File: src/rtl/sme_host_driver.sv
// Initiator-side driver for the string-match engine: buffers one string and one
// pattern, streams them framed by isstring/ispattern, then captures the result.
module sme_host_driver #(
   parameter int TIMEOUT = 64
) (
   input  logic       clk,
   input  logic       reset,
   input  logic [7:0] wdata,
   input  logic       str_we,
   input  logic [4:0] str_waddr,
   input  logic       pat_we,
   input  logic [2:0] pat_waddr,
   input  logic [5:0] str_len,
   input  logic [3:0] pat_len,
   input  logic       send_string,
   input  logic       start,
   output logic       busy,
   output logic       done,
   output logic       res_match,
   output logic [4:0] res_index,
   output logic       res_timeout,
   output logic [7:0] chardata,
   output logic       isstring,
   output logic       ispattern,
   input  logic       valid,
   input  logic       match,
   input  logic [4:0] match_index
);

   typedef enum logic [2:0] {
      S_IDLE,
      S_SEND_STR,
      S_SEND_PAT,
      S_WAIT,
      S_FINISH
   } state_t;

   localparam logic [7:0] WAIT_LAST = 8'(TIMEOUT - 1);

   state_t     state_q;
   logic [7:0] str_buf_q [32];
   logic [7:0] pat_buf_q [8];
   logic [5:0] slen_q;
   logic [3:0] plen_q;
   logic [5:0] idx_q;
   logic [7:0] wcnt_q;

   logic       busy_q;
   logic       done_q;
   logic       res_match_q;
   logic [4:0] res_index_q;
   logic       res_timeout_q;
   logic [7:0] chardata_q;
   logic       isstring_q;
   logic       ispattern_q;

   logic [5:0] str_len_c;
   logic [3:0] pat_len_c;
   logic       str_wr_d;
   logic       pat_wr_d;

   assign str_len_c = (str_len > 6'd32) ? 6'd32 : str_len;
   assign pat_len_c = (pat_len > 4'd8)  ? 4'd8  : pat_len;

   // A buffer is locked only while it is the one being streamed out.
   assign str_wr_d = str_we && (state_q != S_SEND_STR);
   assign pat_wr_d = pat_we && (state_q != S_SEND_PAT);

   always_ff @(posedge clk) begin
      if (!reset) begin
         for (int i = 0; i < 32; i++) str_buf_q[i] <= 8'h00;
         for (int i = 0; i < 8; i++)  pat_buf_q[i] <= 8'h00;
      end else begin
         if (str_wr_d) str_buf_q[str_waddr] <= wdata;
         if (pat_wr_d) pat_buf_q[pat_waddr] <= wdata;
      end
   end

   always_ff @(posedge clk) begin
      if (!reset) begin
         state_q       <= S_IDLE;
         slen_q        <= 6'd0;
         plen_q        <= 4'd0;
         idx_q         <= 6'd0;
         wcnt_q        <= 8'd0;
         busy_q        <= 1'b0;
         done_q        <= 1'b0;
         res_match_q   <= 1'b0;
         res_index_q   <= 5'd0;
         res_timeout_q <= 1'b0;
         chardata_q    <= 8'h00;
         isstring_q    <= 1'b0;
         ispattern_q   <= 1'b0;
      end else begin
         done_q <= 1'b0;
         case (state_q)
            S_IDLE: begin
               chardata_q  <= 8'h00;
               isstring_q  <= 1'b0;
               ispattern_q <= 1'b0;
               if (start && (pat_len_c != 4'd0)) begin
                  busy_q  <= 1'b1;
                  slen_q  <= str_len_c;
                  plen_q  <= pat_len_c;
                  idx_q   <= 6'd0;
                  state_q <= (send_string && (str_len_c != 6'd0)) ? S_SEND_STR : S_SEND_PAT;
               end
            end
            S_SEND_STR: begin
               chardata_q  <= str_buf_q[idx_q[4:0]];
               isstring_q  <= 1'b1;
               ispattern_q <= 1'b0;
               if (idx_q == slen_q - 6'd1) begin
                  idx_q   <= 6'd0;
                  state_q <= S_SEND_PAT;
               end else begin
                  idx_q <= idx_q + 6'd1;
               end
            end
            S_SEND_PAT: begin
               // One extra step after the last character drops the strobes, so
               // WAIT begins on the first cycle with both strobes low.
               if (idx_q < {2'b00, plen_q}) begin
                  chardata_q  <= pat_buf_q[idx_q[2:0]];
                  isstring_q  <= 1'b0;
                  ispattern_q <= 1'b1;
                  idx_q       <= idx_q + 6'd1;
               end else begin
                  chardata_q  <= 8'h00;
                  isstring_q  <= 1'b0;
                  ispattern_q <= 1'b0;
                  wcnt_q      <= 8'd0;
                  state_q     <= S_WAIT;
               end
            end
            S_WAIT: begin
               if (valid) begin
                  res_match_q   <= match;
                  res_index_q   <= match_index;
                  res_timeout_q <= 1'b0;
                  done_q        <= 1'b1;
                  busy_q        <= 1'b0;
                  state_q       <= S_FINISH;
               end else if (wcnt_q == WAIT_LAST) begin
                  res_match_q   <= 1'b0;
                  res_index_q   <= 5'd0;
                  res_timeout_q <= 1'b1;
                  done_q        <= 1'b1;
                  busy_q        <= 1'b0;
                  state_q       <= S_FINISH;
               end else begin
                  wcnt_q <= wcnt_q + 8'd1;
               end
            end
            S_FINISH: begin
               state_q <= S_IDLE;
            end
            default: begin
               state_q <= S_IDLE;
            end
         endcase
      end
   end

   assign busy        = busy_q;
   assign done        = done_q;
   assign res_match   = res_match_q;
   assign res_index   = res_index_q;
   assign res_timeout = res_timeout_q;
   assign chardata    = chardata_q;
   assign isstring    = isstring_q;
   assign ispattern   = ispattern_q;

endmodule

File: config.mk
export PLATFORM = asap7
export DESIGN_NAME = sme_host_driver
export DESIGN_NICKNAME = d
export VERILOG_FILES = /design/src/rtl/sme_host_driver.sv
export SDC_FILE = /design/constraint.sdc
export NUM_CORES = 1
export LEC_CHECK = 0
export BUFFER_PORTS_ARGS = -buffer_cell BUFx4_ASAP7_75t_R
export CORE_UTILIZATION = 40
export CORNER = TC
export DETAILED_ROUTE_END_ITERATION = 12
export SYNTH_ARGS = -nofsm -noshare
export SYNTH_HDL_FRONTEND = slang
export SYNTH_SLANG_ARGS = --single-unit
File: constraint.sdc
# times in ps, capacitances in fF
create_clock -name clk -period 540 [get_ports clk]
set_input_delay 108 -clock clk [delete_from_list [all_inputs] [get_ports clk]]
set_output_delay 108 -clock clk [all_outputs]
set_load 3 [all_outputs]
==> impl_metrics.toml, run 1 <==
[outcome]
status = "completed"

[power]
pwr-share-comb_pct = 18.9
clkPwrFrac_pct = 33.7
p_switching_uw = 526
internal_power_uw = 1310
switching_share_pct = 28.7
power.share.sequential_pct = 47.4
leakage_uw = 0.282
ir_drop_v = 0.00245
powerDensity_nw_per_um2 = 6660

[synth]
synth_compound_area_share_pct = 22.0
yosys.area_share.adder_pct = 0
yosysWarnings = 1
synth-simple-area-share_pct = 25.8
synth_comb_area_leader = "simple AND/OR/NAND/NOR gates"
syn_inst = 2250
yosysTopAreaCell = "DFFHQNx1"
syn_avg_cell_area_um2 = 0.117
synth_top_cell_area_share_pct = 41.0
synthTopCellsByCount = "372 x INVx1, 371 x DFFHQNx1, 361 x AND3x1"
syn-num-nets = 2289
netlist_area_um2 = 264
async_flop_share_pct = 0
synthXorXnorAreaFrac_pct = 0.492
post-synth-top-count-cell = "INVx1"
ys.flop_type = "DFFHQNx1"
ys_types = 35
ys_seq_elements = 371
netlist_top_cells_area = "DFFHQNx1 41%, AND3x1 12%, AO21x1 12%"
ys_seq_area_share_pct = 41.0

[route]
final_antenna_net_count = 0
wl_m2_mm = 2.72
via_count = 19600
avgRoutedWirePerCell_um = 2.65
routed_via_density = 8.00
m3_length_mm = 3.08
drc = 0
finalWirelength_mm = 6.48
wl_m4_um = 575
firstDrtPassIters = 4
drt_iter0_drc = 489

[placement]
gp_congestion = 0.592
detailed_place.area_um2 = 267
dp_hpwl_mm = 4.15
port_buffers = 57

[finish]
drive_gt1_share_pct = 17.7
finish.instance_area_um2 = 275
n_antenna_cell = 0
nets = 2238
area_growth_pct = 4.43

[worst_setup_path]
r2r_end = "chardata[2]"
crit_path_max_incr_delay_ps = 109
startpoint_type = "register"
critPathTopFamily = "compound AO/OA/AOI/OAI gates"
crit_fanout = 19
arrival_ps = 518
rrSetupSlack_ps = 107
reg2reg_depth = 7
cp_num_buf_inv = 1
crit_path_cell_trace = "INVx2, AND2x2, OA211x2, OR5x1, OA211x2, AO32x1, OA211x2"
crit_top_cell = "OA211x2"
path_class = "register to register"
critPathCaptureType = "register"
slowest_stage = "DFFHQNx1"
worstPathRequired_ps = 625

[floorplanning]
die_w_um = 27.7
pin_count = 58
die_h_um = 27.7
core_um2 = 650
rows = 94
die-area_um2 = 766
start_util_pct = 40.6

[clocking]
cts.sink_count = 371
cts_setup_buffers = 0
clockRootBuffer = "BUFx8"
clk_latency_ps = 94
postCtsHoldBufs = 0
clk_pin_slew_worst_paths_ps = 17
cts_resized = 0
cts_tree = "done"
htree_levels = 1
cts.path.max_buffers = 3
cts_buffers = 22

[global_routing]
grt_use_total_pct = 9.81
grt_pass1_vias = 17100
grt_pass1_wl_mm = 9.61
grt_max_degree = 111
overflow = 0

[worst_hold_path]
min-delay-path-class = "input pin to register"
min_to = "res_match"
hold_depth = 2
hp-start = "match"

[sta]
rsz0062_at_grt = "false"
tightest_slew_ps = 276
max_freq_ghz = 2.31
finalSetupViolations = 0
fin_tns_setup_ps = 0
worst_clock_skew_ps = 10.4
relSlewSlack_pct = 13.8
period_share_pct = 80.1
min_period_ps = 433
drv_slew = 0
hold_viol_final = 0

[job]
drv_cap = 0
[how the worst max path moves through the flow]
stage	end	slack, ps	cells past startpoint	start
after floorplan	wcnt_q[7]	216	6	valid
after global placement	chardata[2]	126	7	register
after detailed placement	chardata[2]	117	7	register
after CTS	chardata[2]	113	7	register
after global routing	chardata[5]	98	7	register
final	chardata[2]	107	7	register
[flip-flops by register name, indices dropped and copies added, names as in the netlist, 3 cells and up, named ones only]
signal / count
plen_q: 4
res_index: 5
str_buf_q: 256
state_q: 3
idx_q: 6
slen_q: 6
chardata: 8
pat_buf_q: 64
wcnt_q: 8
[placed cells by master, fill, tap and decap left out, types with 4 or more instances in the layout]
cell type	synthesis	layout
BUFx8	0	4
DFFHQNx1	371	370
AO21x1	353	353
AND5x1	5	5
INVx1	372	372
BUFx16f	0	20
BUFx4f	3	4
XOR2x2	4	4
NOR2x1	34	34
OA211x2	173	173
BUFx10	0	5
AO22x1	7	7
OR4x1	31	31
OR3x1	43	43
OR2x2	5	5
BUFx3	16	8
NAND2x1	208	208
OA21x2	27	27
AND3x1	361	361
BUFx4	0	56
AO32x1	11	11
AND2x2	63	63
AND4x1	9	9
BUFx6f	4	8
[per-stage QoR]
stage,utilization [%],hold WS (ps),power [uW],worst slack [ps],instances
after floorplan,-,69.1,1190,216,2250
after global placement,41.0,66.0,1240,126,2411
after detailed placement,41.0,65.7,1240,117,2411
after CTS,42.4,36.6,1840,113,2448
after global routing,42.4,36.2,1870,97.9,2448
final,42.4,40.7,1830,107,2448
[per-layer routing]
layer / track usage (%) / part of all wire, %
M7: 0 / 0
M6: 0 / 0
M5: 1.40 / 1.7
M4: 1.68 / 8.9
M3: 19.3 / 47
M2: 25.3 / 42
[layout make-up]
| class | count | area (um^2) |
|---|---|---|
| fill | 3263 | 374 |
| multi-input combinational | 1357 | 127 |
| sequential | 371 | 108 |
| inverter | 373 | 16.3 |
| clock buffer | 34 | 8.44 |
| timing repair buffer | 74 | 7.96 |
| tap | 236 | 6.88 |
| clock inverter | 3 | 0.248 |
[worst register-to-register path: stages, from the launching register on]
cell and delay [ps]:
DFFHQNx1 109, INVx2 72, AND2x2 59, OA211x2 47, OR5x1 44, OA211x2 33, AO32x1 31, OA211x2 31
[power groups by stage]
stage               Combinational [uW]  Clock, uW  Sequential [uW]
detailed placement                 344          0              898
CTS                                345        620              871
floorplan                          302          0              887
global placement                   344          0              898
finish                             347        617              869
global route                       362        643              869
[cells by family after synthesis]
group | Yosys count
AOI/OAI and AO/OA | 584
and+or+nand+nor | 765
buffers and inverters | 522
DFF | 371
xor gates and xnor gates | 8
No activity file was read; power rests on OpenSTA's default activity.
==> inputs of run 2 (changes only) <==
==> constraint.sdc (replaced) <==
# times in ps, capacitances in fF
create_clock -name clk -period 350 [get_ports clk]
set_input_delay 70 -clock clk [delete_from_list [all_inputs] [get_ports clk]]
set_output_delay 70 -clock clk [all_outputs]
set_load 3 [all_outputs]
==> run 2 against run 1 <==
  * Largest power group unchanged
  * Largest cell class unchanged
  * Cell count is 2.4% higher
  * Global-route usage is 0.38 points higher
  * Hold slack worse by 25 ps
  * Sequential share of layout area is 1.4 points lower
  * Register-to-register slack worse by 120 ps
  * Clock-buffer cell count stayed put
  * Critical path depth is 2 higher
  * Setup slack worse by 120 ps
  * Core utilization is 1.5 points higher
  * Die area stayed put
  * Critical path type unchanged
  * The run now ends with negative setup slack unresolved
  * Combinational power is 83% higher
  * First-iteration DRC count is 35% higher
==> impl_metrics.toml, run 2 (synthesis results as in run 1) <==
[finish]
n_antenna_cell = 0
largestRegisters = "str_buf_q: 256 flops, pat_buf_q: 64 flops"
area_growth_pct = 8.24
top_register = "str_buf_q"
drive_gt1_share_pct = 20.0
largest_reg_flops = 256
nets = 2295
final_cell_mix = "372 x INVx1, 369 x DFFHQNx1, 361 x AND3x1"
final_common_cell = "INVx1"

[sta]
min_period_ps = 360
fin_tns_setup_ps = -51.9
tightest_slew_ps = 225
drv_slew = 0
hold_viol_final = 0
rsz0062_at_grt = "true"
relSlewSlack_pct = 29.6
fin_ws_ps = -9.75
worst_clock_skew_ps = 11.6
max_freq_ghz = 2.78
finalSetupViolations = 7
period_share_pct = 103

[clocking]
htree_levels = 1
clockRootBuffer = "BUFx8"
cts.sink_count = 371
cts_tree = "done"
cts_buffers = 22
cts.path.max_buffers = 3
clk_pin_slew_worst_paths_ps = 20
clk_latency_ps = 97

[placement]
post-place-ws_ps = 6.11
port_buffers = 57
dp_hpwl_mm = 4.25
gp_congestion = 0.577

[route]
drc = 0
final_antenna_net_count = 0
finalWirelength_mm = 6.71
via_count = 20000
drt_iter0_drc = 658
firstDrtPassIters = 4
routed_via_density = 7.97
avgRoutedWirePerCell_um = 2.68

[worst_setup_path]
path_class = "register to register"
arrival_ps = 442
worstPathRequired_ps = 432
critPathCaptureType = "register"
crit_fanout = 9
startpoint_type = "register"

[power]
ir_drop_v = 0.00436
leakage_uw = 0.306
powerDensity_nw_per_um2 = 10600
p_total_uw = 3020

[global_routing]
grt_pass1_vias = 17200
gr-usage-m4_pct = 1.77
grt.m2_usage_pct = 25.9
grt_max_degree = 131
grt_use_total_pct = 10.2
grt.busiest_layer = "M2"
overflow = 0
grt_pass1_wl_mm = 9.92
grt_use_m3_pct = 20.5

[floorplanning]
die_w_um = 27.7
core_um2 = 650
die_h_um = 27.7
pin_count = 58
rows = 94
start_util_pct = 40.6
die-area_um2 = 766

[worst_hold_path]
min-delay-path-class = "input pin to register"

[outcome]
status = "finished with violations"
violations = "negative setup slack"

[job]
drv_cap = 0
==> run 2: changes by cell type in the layout (fill, tap and decap cells not counted), moves of 2 or more <==
cell	previous run	this run
BUFx2	3	7
BUFx6f	8	14
BUFx12f	0	8
BUFx16f	20	24
BUFx4f	4	9
BUFx10	5	3
BUFx24	0	6
BUFx3	8	31
BUFx8	4	6
==> run 2: area by class of cell <==
cell class	instances	area, um^2
tap	236	6.88
fill	3333	364
multi-input combinational	1357	127
clock inverter	4	0.365
sequential	371	108
clock buffer	34	9.64
inverter	373	16.3
timing repair buffer	131	16.6
==> run 2: metrics by stage <==
stage	instance area [um^2]	hold slack (ps)	std cells	util, %
2_1_floorplan	264	69.1	2250	-
3_3_place_gp	271	65.8	2447	41.7
3_5_place_dp	271	65.7	2447	41.7
4_1_cts	285	12.0	2504	43.8
5_1_grt	285	10.3	2506	43.9
6_report	285	16.2	2506	43.9
==> run 2: final timing paths <==
path / startpoint / end / slack (ps) / cells past startpoint
hold / removal: pat_len[3] / plen_q[3] / 16 / 2
setup reg to reg: register / chardata[7] / -10 / 9
setup / recovery: register / chardata[7] / -10 / 9
hold reg to reg: res_match / res_match / 67 / 2
==> run 2: power breakdown <==
part	internal (uW)	total, uW	switching, uW
Clock	588	1050	464
Combinational	279	636	357
Sequential	1310	1330	20.2
==> run 2: critical path, cell delays in order, from the launching register on <==
cell and delay, ps:
DFFHQNx3 75, BUFx12f 25, BUFx12f 22, NOR2x1 12, AO21x1 24, AO222x2 44, OR4x1 39, OA211x2 37
AO32x1 31, OA211x2 31
==> run 2: routing by layer <==
metal	vias up	wire length [um]
M1	7560	-
M2	11100	2750
M3	1211	3230
M4	94	617
M5	0	103
M6	0	0
M7	-	0
==> run 2: timing repair <==
action / 4_1_cts / 5_1_grt
setup buffers: 5 / 0
endpoints found under the setup margin: 5 / 10
endpoints found under the hold margin: 6 / 0
pin swaps: 2 / 2
gates cloned: 8 / 2
gates resized for setup: 11 / 10
hold buffers: 6 / 0
==> inputs of run 3 (changes only) <==
--- a/config.mk
+++ b/config.mk
@@ -5,7 +5,7 @@
 export SDC_FILE = /design/constraint.sdc
 export NUM_CORES = 1
 export LEC_CHECK = 0
-export BUFFER_PORTS_ARGS = -buffer_cell BUFx4_ASAP7_75t_R
+export BUFFER_PORTS_ARGS = -buffer_cell BUFx2_ASAP7_75t_R
 export CORE_UTILIZATION = 40
 export CORNER = TC
 export DETAILED_ROUTE_END_ITERATION = 12
==> run 3 against run 2 <==
  * The flow finishes with violations (max-slew violations, negative setup slack)
  * Via count fell by 1.1%
  * Clock-buffer cell count rose by 2
  * First-iteration DRC count fell by 8.5%
  * Clock power fell by 11%
  * Largest power group unchanged
  * Largest cell class unchanged
  * Global-route usage fell by 0.12 points
==> impl_metrics.toml, run 3 (synthesis results as in run 1) <==
[placement]
port_buffers = 57
dp_hpwl_mm = 4.38
gp_congestion = 0.590
detailed_place.area_um2 = 269

[global_routing]
grt_pass1_vias = 17100
grt_pass1_wl_mm = 9.78
grt_use_total_pct = 10.1
grt_max_degree = 134
overflow = 0

[sta]
worst_clock_skew_ps = 10.9
tightest_slew_ps = 321
fin_ws_ps = -13.9
period_share_pct = 104
max_freq_ghz = 2.75
min_period_ps = 364
relSlewSlack_pct = -0.278
hold_viol_final = 0
rsz0062_at_grt = "true"
drv_slew = 5
finalSetupViolations = 6

[outcome]
violations = "max-slew violations, negative setup slack"
status = "finished with violations"

[floorplanning]
die_w_um = 27.7
rows = 94
die-area_um2 = 766
pin_count = 58
die_h_um = 27.7
core_um2 = 650
start_util_pct = 40.6

[power]
ir_drop_v = 0.00356
leakage_uw = 0.293
powerDensity_nw_per_um2 = 10200

[finish]
largestRegisters = "str_buf_q: 256 flops, pat_buf_q: 64 flops"
largest_reg_flops = 256
n_antenna_cell = 0
multi_input_area_um2 = 127
seqCellArea_um2 = 108
final_common_cell = "INVx1"
fillers = 3230
finish.utilization_pct = 43.1
nets = 2289
final_cell_mix = "372 x INVx1, 369 x DFFHQNx1, 361 x AND3x1"
area_growth_pct = 6.30
finish.instance_area_um2 = 280
top_register = "str_buf_q"
drive_gt1_share_pct = 19.7

[route]
finalWirelength_mm = 6.67
drt_iter0_drc = 602
drc = 0
final_antenna_net_count = 0
routed_via_density = 7.89
avgRoutedWirePerCell_um = 2.67
via_count = 19700
firstDrtPassIters = 6

[worst_setup_path]
crit_end = "chardata[4]"
slowest_stage = "DFFHQNx3"
startpoint_type = "register"
rrSetupSlack_ps = -14
path_depth = 9
critPathTopFamily = "simple AND/OR/NAND/NOR gates"
crit_path_max_incr_delay_ps = 74
arrival_ps = 446
worstPathRequired_ps = 432
crit_path_cell_trace = "BUFx16f, BUFx12f, NAND2x1, OA211x2, OR3x1, AND3x1, OR4x1, AO32x1, OA211x2"
reg2reg_depth = 9
critPathCaptureType = "register"
cp_num_buf_inv = 2
path_class = "register to register"
crit_fanout = 35
r2r_end = "chardata[4]"
crit_top_cell = "OA211x2"

[worst_hold_path]
hold_depth = 2
min-delay-path-class = "input pin to register"

[clocking]
cts_tree = "done"
clk_latency_ps = 96
htree_levels = 1
cts.sink_count = 371
cts_buffers = 22
clk_pin_slew_worst_paths_ps = 17
clockRootBuffer = "BUFx8"
cts.path.max_buffers = 3

[job]
drv_cap = 0
## run 3: repair_timing
action	4_1_cts	5_1_grt
hold endpoints to repair	6	0
gates resized for setup	2	21
endpoints found under the setup margin	3	10
hold buffers	6	0
pin swaps	0	7
gates cloned	0	5
setup buffers	0	2
## run 3: how the worst min path moves through the flow
stage	startpoint	end
3_5_place_dp	res_index[2]	res_index[2]
4_1_cts	str_len[5]	slen_q[5]
6_report	str_len[5]	slen_q[5]
2_1_floorplan	wcnt_q[5]	wcnt_q[5]
3_3_place_gp	res_match	res_match
5_1_grt	str_len[5]	slen_q[5]
## run 3: stage by stage
step / setup WS (ps) / hold WS, ps / power (uW) / std cells / TNS [ps]
floorplan: 27.8 / 69.1 / 1830 / 2250 / 0
global placement: 7.80 / 66.0 / 1940 / 2450 / 0
detailed placement: 5.44 / 66.5 / 1940 / 2450 / 0
CTS: 0.478 / 6.14 / 2840 / 2495 / 0
global route: -15.8 / 4.87 / 2920 / 2501 / -78.3
finish: -13.9 / 11.0 / 2860 / 2501 / -35.7
## run 3: area by class of cell
type                            instances  share of cell area, %
Inverter                              373                   5.83
Timing Repair Buffer                  125                   4.66
Sequential cell                       371                   38.6
Clock buffer                           36                   2.96
Multi-Input combinational cell       1357                   45.4
Clock inverter                          3                 0.0781
Tap cell                              236                   2.46
## run 3: routing by layer
layer	track usage, %	share of wire, %	routed length [um]
M2	25.9	42	2810
M3	20.1	48	3170
M4	1.43	8.6	575
M5	1.44	1.6	110
M6	0	0	0
M7	0	0	0
## run 3: power by group
group / internal, uW / leakage, uW / switching [uW]
Combinational: 249 / 0.199 / 349
Sequential: 1310 / 0.0815 / 20.6
Clock: 485 / 0.0127 / 447
Total: 2040 / 0.293 / 817
